===== src/rtl/seq_detect_param_pkg.sv =====
`default_nettype none
// ============================================================================
// Module  : seq_detect_param_pkg
// Purpose : Shared definitions for the seq_detect family: default pattern,
//           parameter-range checks and the per-cycle action encoding used by
//           the detector core.
// Ports   : none (package)
// Revision: 1.0 - initial release
// ============================================================================
package seq_detect_param_pkg;

  // Default pattern: MSB is the first bit received.
  localparam logic [3:0] SEQ_PAT_1011 = 4'b1011;

  localparam int c_PAT_W_MIN = 2;
  localparam int c_PAT_W_MAX = 16;

  // Parameter-range checks shared by every seq_detect block.
  function automatic bit pat_w_ok(input int w);
    return (w >= c_PAT_W_MIN) && (w <= c_PAT_W_MAX);
  endfunction

  function automatic bit cnt_w_ok(input int w);
    return (w >= 1);
  endfunction

  // What the detector does with its history in a given cycle.
  typedef enum logic [1:0] {
    ACT_HOLD  = 2'd0,  // en=0: everything holds
    ACT_LOAD  = 2'd1,  // pat_we=1: new pattern, history discarded
    ACT_SHIFT = 2'd2,  // consume a bit, no match
    ACT_MATCH = 2'd3   // consume a bit that completes the pattern
  } act_t;

endpackage : seq_detect_param_pkg
`default_nettype wire


===== src/rtl/seq_detect_param_sat_counter.sv =====
`default_nettype none
// ============================================================================
// Module  : sat_counter
// Purpose : W-bit saturating event counter with synchronous clear. The clear
//           wins over a simultaneous increment. sat is registered and is high
//           exactly while cnt is all-ones.
// Ports   : clk  - clock (rising edge)
//           rst  - asynchronous active-high reset
//           inc  - count one event
//           clr  - synchronous clear of cnt and sat
//           cnt  - current count
//           sat  - cnt is at its maximum
// Revision: 1.0 - initial release
// ============================================================================
module sat_counter #(
  parameter int W = 8
) (
  input  logic         clk,
  input  logic         rst,
  input  logic         inc,
  input  logic         clr,
  output logic [W-1:0] cnt,
  output logic         sat
);

  logic [W-1:0] r_cnt;
  logic         r_sat;
  logic [W-1:0] w_cnt_nxt;

  always_comb begin
    w_cnt_nxt = r_cnt;
    if (clr) begin
      w_cnt_nxt = '0;
    end else if (inc && (r_cnt != {W{1'b1}})) begin
      w_cnt_nxt = r_cnt + 1'b1;
    end
  end

  // sat is derived from the next count so it changes on the same edge as cnt.
  always_ff @(posedge clk or posedge rst) begin
    if (rst) begin
      r_cnt <= '0;
      r_sat <= 1'b0;
    end else begin
      r_cnt <= w_cnt_nxt;
      r_sat <= &w_cnt_nxt;
    end
  end

  assign cnt = r_cnt;
  assign sat = r_sat;

endmodule : sat_counter
`default_nettype wire


===== src/rtl/seq_detect_param.sv =====
`default_nettype none
// ============================================================================
// Module  : seq_detect_param
// Purpose : Parametrised serial pattern detector with registered Mealy match
//           pulse, runtime-loadable pattern, overlap/non-overlap mode, input
//           qualification and a saturating match counter.
// Ports   : clk       - clock (rising edge)
//           rst       - asynchronous active-high reset
//           en        - qualifies in; a bit is consumed only when en=1
//           in        - serial data bit
//           pat_we    - load pat_in as the active pattern (wins over en)
//           pat_in    - new pattern, MSB is the first bit received
//           cnt_clr   - synchronous clear of match_cnt / cnt_sat
//           op        - one-cycle match pulse
//           match_cnt - saturating match count
//           cnt_sat   - match_cnt is all-ones
// Revision: 1.0 - initial release
// ============================================================================
module seq_detect_param
  import seq_detect_param_pkg::*;
#(
  parameter int               PAT_W   = 4,
  parameter logic [PAT_W-1:0] PAT_RST = PAT_W'(SEQ_PAT_1011),
  parameter bit               OVERLAP = 1'b1,
  parameter int               CNT_W   = 8
) (
  input  logic             clk,
  input  logic             rst,
  input  logic             en,
  input  logic             in,
  input  logic             pat_we,
  input  logic [PAT_W-1:0] pat_in,
  input  logic             cnt_clr,
  output logic             op,
  output logic [CNT_W-1:0] match_cnt,
  output logic             cnt_sat
);

  localparam int                FILL_W     = $clog2(PAT_W);
  localparam logic [FILL_W-1:0] c_FILL_MAX = FILL_W'(PAT_W - 1);

  generate
    if (!pat_w_ok(PAT_W)) begin : g_bad_pat_w
      $error("seq_detect_param: PAT_W out of range 2..16");
    end
    if (!cnt_w_ok(CNT_W)) begin : g_bad_cnt_w
      $error("seq_detect_param: CNT_W must be at least 1");
    end
  endgenerate

  // History holds the PAT_W-1 most recent consumed bits, newest in the LSB;
  // r_fill counts how many of them are valid (the detector's "state").
  logic [PAT_W-2:0]  r_hist;
  logic [FILL_W-1:0] r_fill;
  logic [PAT_W-1:0]  r_pat;
  logic              r_op;

  logic [PAT_W-2:0]  w_hist_nxt;
  logic [FILL_W-1:0] w_fill_nxt;
  logic [PAT_W-1:0]  w_pat_nxt;
  logic [PAT_W-1:0]  w_cand;
  logic              w_match;
  act_t              w_act;

  assign w_cand  = {r_hist, in};
  assign w_match = en && !pat_we && (r_fill == c_FILL_MAX) && (w_cand == r_pat);

  always_comb begin
    w_act = ACT_HOLD;
    if (pat_we) begin
      w_act = ACT_LOAD;
    end else if (en) begin
      w_act = w_match ? ACT_MATCH : ACT_SHIFT;
    end
  end

  always_comb begin
    w_hist_nxt = r_hist;
    w_fill_nxt = r_fill;
    w_pat_nxt  = r_pat;
    case (w_act)
      ACT_LOAD: begin
        w_pat_nxt  = pat_in;
        w_hist_nxt = '0;
        w_fill_nxt = '0;
      end
      ACT_SHIFT: begin
        w_hist_nxt = w_cand[PAT_W-2:0];
        if (r_fill != c_FILL_MAX) begin
          w_fill_nxt = r_fill + 1'b1;
        end
      end
      ACT_MATCH: begin
        // Overlap keeps the tail of the match as the start of the next one;
        // non-overlap restarts from an empty history.
        if (OVERLAP) begin
          w_hist_nxt = w_cand[PAT_W-2:0];
        end else begin
          w_hist_nxt = '0;
          w_fill_nxt = '0;
        end
      end
      default: ;
    endcase
  end

  always_ff @(posedge clk or posedge rst) begin
    if (rst) begin
      r_hist <= '0;
      r_fill <= '0;
      r_pat  <= PAT_RST;
      r_op   <= 1'b0;
    end else begin
      r_hist <= w_hist_nxt;
      r_fill <= w_fill_nxt;
      r_pat  <= w_pat_nxt;
      r_op   <= w_match;
    end
  end

  sat_counter #(
    .W (CNT_W)
  ) u_cnt (
    .clk (clk),
    .rst (rst),
    .inc (w_match),
    .clr (cnt_clr),
    .cnt (match_cnt),
    .sat (cnt_sat)
  );

  assign op = r_op;

endmodule : seq_detect_param
`default_nettype wire


===== config.mk =====
export PLATFORM = ihp-sg13g2
export DESIGN_NAME = seq_detect_param
export DESIGN_NICKNAME = d
export VERILOG_FILES = /design/src/rtl/seq_detect_param_pkg.sv /design/src/rtl/seq_detect_param_sat_counter.sv /design/src/rtl/seq_detect_param.sv
export SDC_FILE = /design/constraint.sdc
export NUM_CORES = 1
export LEC_CHECK = 0
export BUFFER_PORTS_ARGS = -buffer_cell sg13g2_buf_4
export CAP_MARGIN = 20
export CORE_AREA = 18 18 81 84
export CTS_BUF_LIST = sg13g2_buf_2 sg13g2_buf_4 sg13g2_buf_8
export CTS_CLUSTER_DIAMETER = 120
export DETAILED_ROUTE_END_ITERATION = 10
export DIE_AREA = 0 0 99 102
export GPL_TIMING_DRIVEN = 0
export HOLD_SLACK_MARGIN = 0.05
export PLACE_DENSITY_LB_ADDON = 0.15
export SLEW_MARGIN = 40
export SYNTH_ARGS = -nofsm -noshare
export SYNTH_HDL_FRONTEND = slang
export SYNTH_HIERARCHICAL = 1
export SYNTH_SLANG_ARGS = --single-unit

===== constraint.sdc =====
create_clock -name clk -period 1.6 [get_ports clk]
set_input_delay 0.4 -clock clk [delete_from_list [all_inputs] [get_ports clk]]
set_output_delay 0.4 -clock clk [all_outputs]
set_load 0.005 [all_outputs]

==> results of run 1 <==
==> flip-flops by register name, summed over array words and instances (netlist names) <==
| name | cells |
|---|---|
| op | 1 |
| r_fill | 2 |
| r_hist | 3 |
| r_pat | 4 |
| u_cnt/cnt | 8 |
| u_cnt/sat | 1 |
==> synth_stat cells, drive strengths merged <==
cell type	number
nor2b	3
nor3	3
and2	3
xnor2	4
buf	2
and4	3
inv	6
a21o	1
nand3b	1
nand3	2
nand2	7
nand4	4
a21oi	13
nor4	1
dfrbpq	19
nor2	9
o21ai	5
nand2b	4
mux2	2
==> cells by family after synthesis <==
family	count (synthesis)	share of synthesized area, %
and+or+nand+nor	40	23.1
buffers and inverters	8	3.96
muxes	2	2.20
DFF	19	56.5
xor gates and xnor gates	4	3.52
AOI/OAI and AO/OA	19	10.7
==> power by group through the flow <==
stage / sequential (mW) / combinational [mW] / clock [mW]
CTS: 0.658 / 0.0474 / 0.172
global route: 0.659 / 0.0535 / 0.197
global placement: 0.668 / 0.0442 / 0
floorplan: 0.666 / 0.0271 / 0
detailed placement: 0.668 / 0.0472 / 0
finish: 0.660 / 0.0489 / 0.164
==> final timing paths <==
kind | start | endpoint | depth (start not counted) | slack, ns
worst max-delay path | en | u_cnt/cnt[4] | 10 | 0.1
worst min-delay path | r_fill[1] | r_fill[1] | 2 | 0.30
worst max register to register | r_hist[1] | u_cnt/cnt[4] | 9 | 0.13
worst min register to register | r_fill[1] | r_fill[1] | 2 | 0.30
max in group asynchronous | rst | op | 3 | 0.86
min in group asynchronous | rst | u_cnt/cnt[7] | 2 | 0.42
==> final cells by class <==
| type | instances | area (um2) |
|---|---|---|
| flip-flops and latches | 19 | 936 |
| clock buffers | 5 | 45.4 |
| multi-input cells | 65 | 659 |
| plain buffers | 2 | 32.7 |
| repair buffers | 29 | 350 |
| inverters | 6 | 32.7 |
| fillers | 242 | 1950 |
| clock inverters | 1 | 5.44 |
==> metal layers <==
| metal | wire, um | vias to the layer above | track usage (%) |
|---|---|---|---|
| Metal1 | - | 406 | - |
| Metal2 | 1710 | 327 | 11.2 |
| Metal3 | 1220 | 4 | 6.84 |
| Metal4 | 17 | 0 | 0 |
| Metal5 | 0 | - | 0 |
==> tightest hold or removal path, stage by stage (launching register included) <==
cell      delay, ns
dfrbpq_2       0.20
a21oi_1        0.04
nor2_1         0.03
==> per-stage QoR <==
stage / power (mW) / setup WS, ns / TNS [ns] / hold slack [ns]
detailed placement: 0.716 / -0.285 / -1.32 / 0.284
floorplan: 0.694 / 0.115 / 0 / 0.267
global route: 0.909 / -0.0274 / -0.0673 / 0.310
CTS: 0.877 / 0.0485 / 0 / 0.300
finish: 0.873 / 0.0996 / 0 / 0.299
global placement: 0.712 / -0.199 / -0.807 / 0.282
==> what timing repair did <==
item	4_1_cts	5_1_grt
pin swaps	1	4
resized for setup	0	7
hold buffers	0	0
setup endpoints to repair	4	4
cloned	0	0
setup buffers	2	4
==> results.ini, run 1 <==
[final_layout]
num_antenna_cells=0
finalNonFillerCells=127
syn2layout_area_growth_pct=25.1
final_core_util_pct=51.4
drive_gt1_share_pct=27.6
mostFrequentLayoutCell=buf_4
fin_nets=138
final_cell_mix=19 x buf_4, 16 x dfrbpq_1, 13 x a21oi_1, 9 x buf_1, 8 x nor2_1
final_area_mm2=0.00206

[synth]
postSynthCellCount=92
yosysSeqAreaShare_pct=56.5
yosysWarningCount=4
synth_cell_types=22
syn_nets=102
avgSynthCellArea_um2=17.9
yosys.area.top_type=dfrbpq_1
synth-seq-cells=19
synthesis.area_mm2=0.00165
synth_top_area_share_pct=56.5
synth_area_leaders=dfrbpq_1 56%, a21oi_1 7.2%, nor2_1 3.5%, xnor2_1 3.5%, nand2_1 3.1%

[floorplan]
core-area_mm2=0.00401
rows=17
die_x_um=99
dieArea_mm2=0.0101
io-pin-count=20
tapcell.inserted=0
start_util_pct=41.1
die_y_um=102

[power_and_ir_drop]
combPwrFrac_pct=5.6
clockPowerShare_pct=18.8
swShare_pct=14.8
internal_power_mw=0.744
seq_power_share_pct=75.6
peakVddDrop_uv=1240
p_leak_nw=131
powerDensity_mw_per_mm2=423
power_switching_mw=0.129

[cts]
clk_path_buf_depth=2
root_buffer=buf_2
clock_latency_ns=0.19
tritoncts=done
numCtsBuffers=5
cts_sinks=19
htreeDepth=2
clkSlewWorstSetupHoldPaths_ns=0.06

[sta]
maxSlewHeadroom_pct=89.1
setup_viol=0
post-route-min-period_ns=1.50
clock.fmax_mhz=666
skew_ns=0.00369
drv_fanout=0
finalCritPeriodShare_pct=93.8
slew_viol_final=0
tightestPinTransition_ns=0.274
finalHoldViolations=0

[critical_path]
worst-path-buf-inv=4
cpLargestDelayFamily=simple AND/OR/NAND/NOR gates
worstPathMaxFanout=8
cp_common_cell=nand4_1
cp_cell_sequence=buf_8, buf_4, nand4_1, nor4_2, nand4_1, buf_2, nor2_2, buf_1, o21ai_1, a21oi_1
cp.arrival_ns=1.56
start_kind=primary input
crit_slowest_cell=nor4_2
crit_path_end_kind=register
slowest_delay_ns=0.24
path_class=primary input to register
cp.required_ns=1.66

[grt]
grt_first_pass_wirelength_um=4670
antenna_found_initial=0
grt_usage_pct=4.40
grt_max_degree=9
grt_pass1_vias=768
overflow=0

[place]
routabilityCongestion=0.473
place_inst=115
dp_hpwl_um=2190
place_area_mm2=0.00195
port_buffers=18

[drt]
drc=0
first_iter_violations=49
viasPerCell=5.80
dr.pass1.iters=4
wl_per_cell_um=23.2
totalWireLength_um=2950
ant_nets=0
routed-via-count=737

[run_status]
status=finished clean

[run]
cap_violations=0

[hold_path]
hp-class=register to register

(Power assumes the default switching activity.)
==> run 2, diff against run 1 <==
Clock period 1.6 ns to 1.7 ns, I/O delays scaled along.
==> results.ini, run 2 (synthesized netlist as in run 1, its figures left out) <==
[drt]
totalWireLength_um=2900
wl_per_cell_um=23.2
viasPerCell=5.82
routed-via-count=727
drc=0
first_iter_violations=54
dr.pass1.iters=4
ant_nets=0

[hold_path]
hp-class=register to register

[sta]
clock.fmax_mhz=649
setup_ws_ns=0.158
setup_tns_ns=0
tightestPinTransition_ns=0.276
setup_viol=0
skew_ns=0.00428
finalCritPeriodShare_pct=90.7
slew_viol_final=0
drv_fanout=0
maxSlewHeadroom_pct=89.0
post-route-min-period_ns=1.54
finalHoldViolations=0
rsz0062_at_grt=no

[final_layout]
largest_reg_flops=8
syn2layout_area_growth_pct=23.1
drive_gt1_share_pct=24.0
mostFrequentLayoutCell=dfrbpq_1
num-fill-cells=242
fin_nets=136
final_cell_mix=19 x dfrbpq_1, 18 x buf_4, 13 x a21oi_1, 8 x buf_2, 8 x nor2_1
num_antenna_cells=0

[run]
cap_violations=0

[grt]
grt_pass1_vias=768
overflow=0
antenna_found_initial=0
grt_first_pass_wirelength_um=4670
grt_usage_pct=4.40
grt_max_degree=9

[power_and_ir_drop]
peakVddDrop_uv=1360
seq_power_share_pct=75.7
powerDensity_mw_per_mm2=403
swShare_pct=14.8
power_switching_mw=0.121
internal_power_mw=0.697
combPwrFrac_pct=5.4
clockPowerShare_pct=18.9
p_leak_nw=133

[cts]
clkSlewWorstSetupHoldPaths_ns=0.06
cts_sinks=19
hold_buffers=0
numCtsBuffers=5
clk_path_buf_depth=2
htreeDepth=2
root_buffer=buf_2
tritoncts=done
clock_latency_ns=0.19

[floorplan]
die_y_um=102
rows=17
start_util_pct=41.1
dieArea_mm2=0.0101
io-pin-count=20
tapcell.inserted=0
core-area_mm2=0.00401
die_x_um=99

[place]
dp_hpwl_um=2190
routabilityCongestion=0.473
dp_slack_ns=-0.210
port_buffers=18

[critical_path]
worstPathMaxFanout=8
crit_path_end_kind=register
cp.required_ns=1.78
path_class=primary input to register
start_kind=primary input
cp.arrival_ns=1.62

[run_status]
status=finished clean

==> run 2: layout make-up <==
cell class | instances | area [um2] | share of cell area (%)
clock buffers | 5 | 45.4 | 2.24
inverters | 6 | 32.7 | 1.61
repair buffers | 27 | 330 | 16.3
multi-input cells | 65 | 651 | 32.1
flip-flops and latches | 19 | 931 | 45.9
plain buffers | 2 | 32.7 | 1.61
clock inverters | 1 | 5.44 | 0.268
==> run 2: power groups by stage <==
stage | Combinational, mW | Clock, mW | Sequential (mW)
2_1_floorplan | 0.0255 | 0 | 0.627
3_3_place_gp | 0.0416 | 0 | 0.629
3_5_place_dp | 0.0444 | 0 | 0.629
4_1_cts | 0.0446 | 0.162 | 0.619
5_1_grt | 0.0487 | 0.185 | 0.619
6_report | 0.0444 | 0.155 | 0.619
==> run 2: per-stage QoR <==
step / utilization (%) / hold slack, ns / cells / power (mW) / instance area (um2)
after floorplan: - / 0.267 / 92 / 0.653 / 1650
final: 50.6 / 0.299 / 125 / 0.818 / 2030
after CTS: 50.2 / 0.300 / 123 / 0.826 / 2010
after detailed placement: 48.5 / 0.284 / 115 / 0.674 / 1950
after global routing: 50.6 / 0.335 / 125 / 0.852 / 2030
after global placement: 47.6 / 0.282 / 110 / 0.670 / 1910
==> run 2: repair_timing <==
item / 4_1_cts / 5_1_grt
gates resized for setup: 0 / 1
cloned: 0 / 0
setup endpoints to repair: 1 / 2
pin swaps: 1 / 2
setup buffers: 2 / 2
==> run 2: final timing paths <==
kind | from | end | slack, ns | cells after the start
min in group asynchronous | rst | u_cnt/cnt[7] | 0.45 | 2
max in group asynchronous | rst | r_pat[2] | 0.93 | 3
max reg2reg | r_hist[1] | u_cnt/sat | 0.20 | 8
max | en | u_cnt/sat | 0.16 | 9
min | r_fill[1] | r_fill[1] | 0.30 | 2
min reg2reg | r_fill[1] | r_fill[1] | 0.30 | 2
==> run 2: critical path: stages <==
cell,delay [ns]
buf_8,0.05
buf_2,0.10
nand4_1,0.13
nor4_2,0.25
buf_1,0.13
nand3_1,0.12
a21oi_1,0.10
nor2b_1,0.14
and4_1,0.17
==> run 2: layer usage <==
metal   vias up  wire length, um  track usage, %
Metal1      402                -               -
Metal2      321             1660            11.2
Metal3        4             1220            6.84
Metal4        0               18               0
Metal5        -                0               0
==> run 3, diff against run 2 <==
Settings changed: ABC_AREA set to 1.
==> results.ini, run 3 <==
[drt]
dr.pass1.iters=4
viasPerCell=5.65
first_iter_violations=50
ant_nets=0
drc=0
routed-via-count=831
totalWireLength_um=3070
wl_per_cell_um=20.9

[final_layout]
multiInputGateArea_um2=680
fin_nets=158
num_antenna_cells=0
mostFrequentLayoutCell=inv_1
syn2layout_area_growth_pct=19.7
largest_reg_flops=8
final_core_util_pct=53.4
final_area_mm2=0.00214
drive_gt1_share_pct=29.3
finalNonFillerCells=147
final_cell_mix=25 x inv_1, 20 x nand2_1, 19 x buf_4, 19 x dfrbpq_1
final-seq-area_um2=931
num-fill-cells=222

[floorplan]
dieArea_mm2=0.0101
die_x_um=99
io-pin-count=20
die_y_um=102
rows=17
start_util_pct=44.7
tapcell.inserted=0
core-area_mm2=0.00401

[critical_path]
cpLargestDelayFamily=simple AND/OR/NAND/NOR gates
cp.arrival_ns=1.61
slowest_delay_ns=0.14
start_kind=primary input
crit_path_end_kind=register
cp.required_ns=1.77
crit_slowest_cell=buf_1
cp_cell_sequence=buf_4, buf_16, buf_1, nor3_2, nand2_1, nor2b_2, inv_1, nor3_2, nor2_1, nor3_2, nand3_1, nor2b_2
cp_common_cell=nor3_2
worstPathMaxFanout=8
worst-path-buf-inv=4
path_class=primary input to register

[synth]
synth_top_area_share_pct=52.0
postSynthCellCount=119
syn_nets=129
yosysSeqAreaShare_pct=52.0
synthTopCellsByCount=24 x inv_1, 20 x nand2_1, 19 x dfrbpq_1
synth-seq-cells=19
ys.flop_type=dfrbpq_1
synthesis.area_mm2=0.00179
yosys.area.top_type=dfrbpq_1
synth_area_leaders=dfrbpq_1 52%, nand2_1 8.1%, inv_1 7.3%, nand2_2 4.9%, a21oi_1 3.5%
avgSynthCellArea_um2=15.0
yosysWarningCount=4
yosysMostFrequentCell=inv_1
synth_cell_types=20

[power_and_ir_drop]
powerDensity_mw_per_mm2=388
p_leak_nw=130
peakVddDrop_uv=2140

[run_status]
status=finished clean

[cts]
tritoncts=done
cts_setup_buffers=0
htreeDepth=2
cts_sinks=19
cts-resized-gates=0
root_buffer=buf_2
clk_path_buf_depth=2
hold_buffers=0
clkSlewWorstSetupHoldPaths_ns=0.06
numCtsBuffers=5
clock_latency_ns=0.19

[place]
dp_hpwl_um=2350
place_inst=141
place_area_mm2=0.00209
routabilityCongestion=0.458
port_buffers=19

[grt]
grt_pass1_vias=821
grt_first_pass_wirelength_um=5040
overflow=0
grt_usage_pct=4.87
antenna_found_initial=0
grt_max_degree=9

[sta]
rsz0062_at_grt=no
maxSlewHeadroom_pct=90.6
finalHoldViolations=0
skew_ns=0.00134
drv_fanout=0
slew_viol_final=0
clock.fmax_mhz=651
finalCritPeriodShare_pct=90.4
setup_viol=0
setup_tns_ns=0
post-route-min-period_ns=1.54
tightestPinTransition_ns=0.236

[hold_path]
hp-class=register to register

[run]
cap_violations=0

## run 3: cell types whose count changed after synthesis, moves of 4 or more
cell | previous run | this run
inv_1 | 6 | 24
nand2_1 | 7 | 20
nand2_2 | 0 | 8
a21oi_1 | 13 | 7
xnor2_1 | 4 | 0
## run 3: stage by stage
step / setup slack (ns) / hold slack (ns) / power, mW
finish: 0.163 / 0.314 / 0.831
global placement: -0.00405 / 0.296 / 0.678
detailed placement: -0.149 / 0.300 / 0.680
CTS: 0.0504 / 0.318 / 0.838
global route: 0.0133 / 0.340 / 0.864
floorplan: 0.302 / 0.277 / 0.657
## run 3: final timing paths
check                                from         to  slack [ns]  cells after the start
worst max-delay path               pat_we  u_cnt/sat        0.16                     12
worst min-delay path             r_pat[1]   r_pat[1]        0.31                      2
worst max register to register  r_hist[1]  u_cnt/sat        0.39                     12
worst min register to register   r_pat[1]   r_pat[1]        0.31                      2
max in group asynchronous             rst   r_pat[1]        0.90                      3
min in group asynchronous             rst  u_cnt/sat        0.44                      2
## run 3: cell families after synthesis
logic type,count (synthesis),synth area share (%)
AND/OR/NAND/NOR,62,31.7
buffers and inverters,26,10.2
AO/OA/AOI/OAI,12,6.08
flip-flops,19,52.0
## run 3: tightest hold or removal path: stages, from the launching register on
cell      delay [ns]
dfrbpq_1        0.20
nor2_1          0.06
a21oi_1         0.03
## run 3: routing by layer
| metal | wire (um) | vias to the layer above | GRT usage, % |
|---|---|---|---|
| Metal1 | - | 438 | - |
| Metal2 | 1730 | 364 | 13.3 |
| Metal3 | 1150 | 29 | 6.47 |
| Metal4 | 189 | 0 | 0.517 |
| Metal5 | 0 | - | 0 |
## run 3: cell type report
class                           instances  area share [%]
Buffer                                  1            2.12
Timing Repair Buffer                   22            13.9
Inverter                               25            6.44
Sequential cell                        19            43.4
Multi-Input combinational cell         74            31.8
Clock buffer                            5            2.12
Clock inverter                          1           0.254
## run 3: power by group
group	switching [mW]	total (mW)	internal, mW
registers	0.00602	0.619	0.613
logic	0.0266	0.0530	0.0264
clock network	0.0982	0.159	0.0603
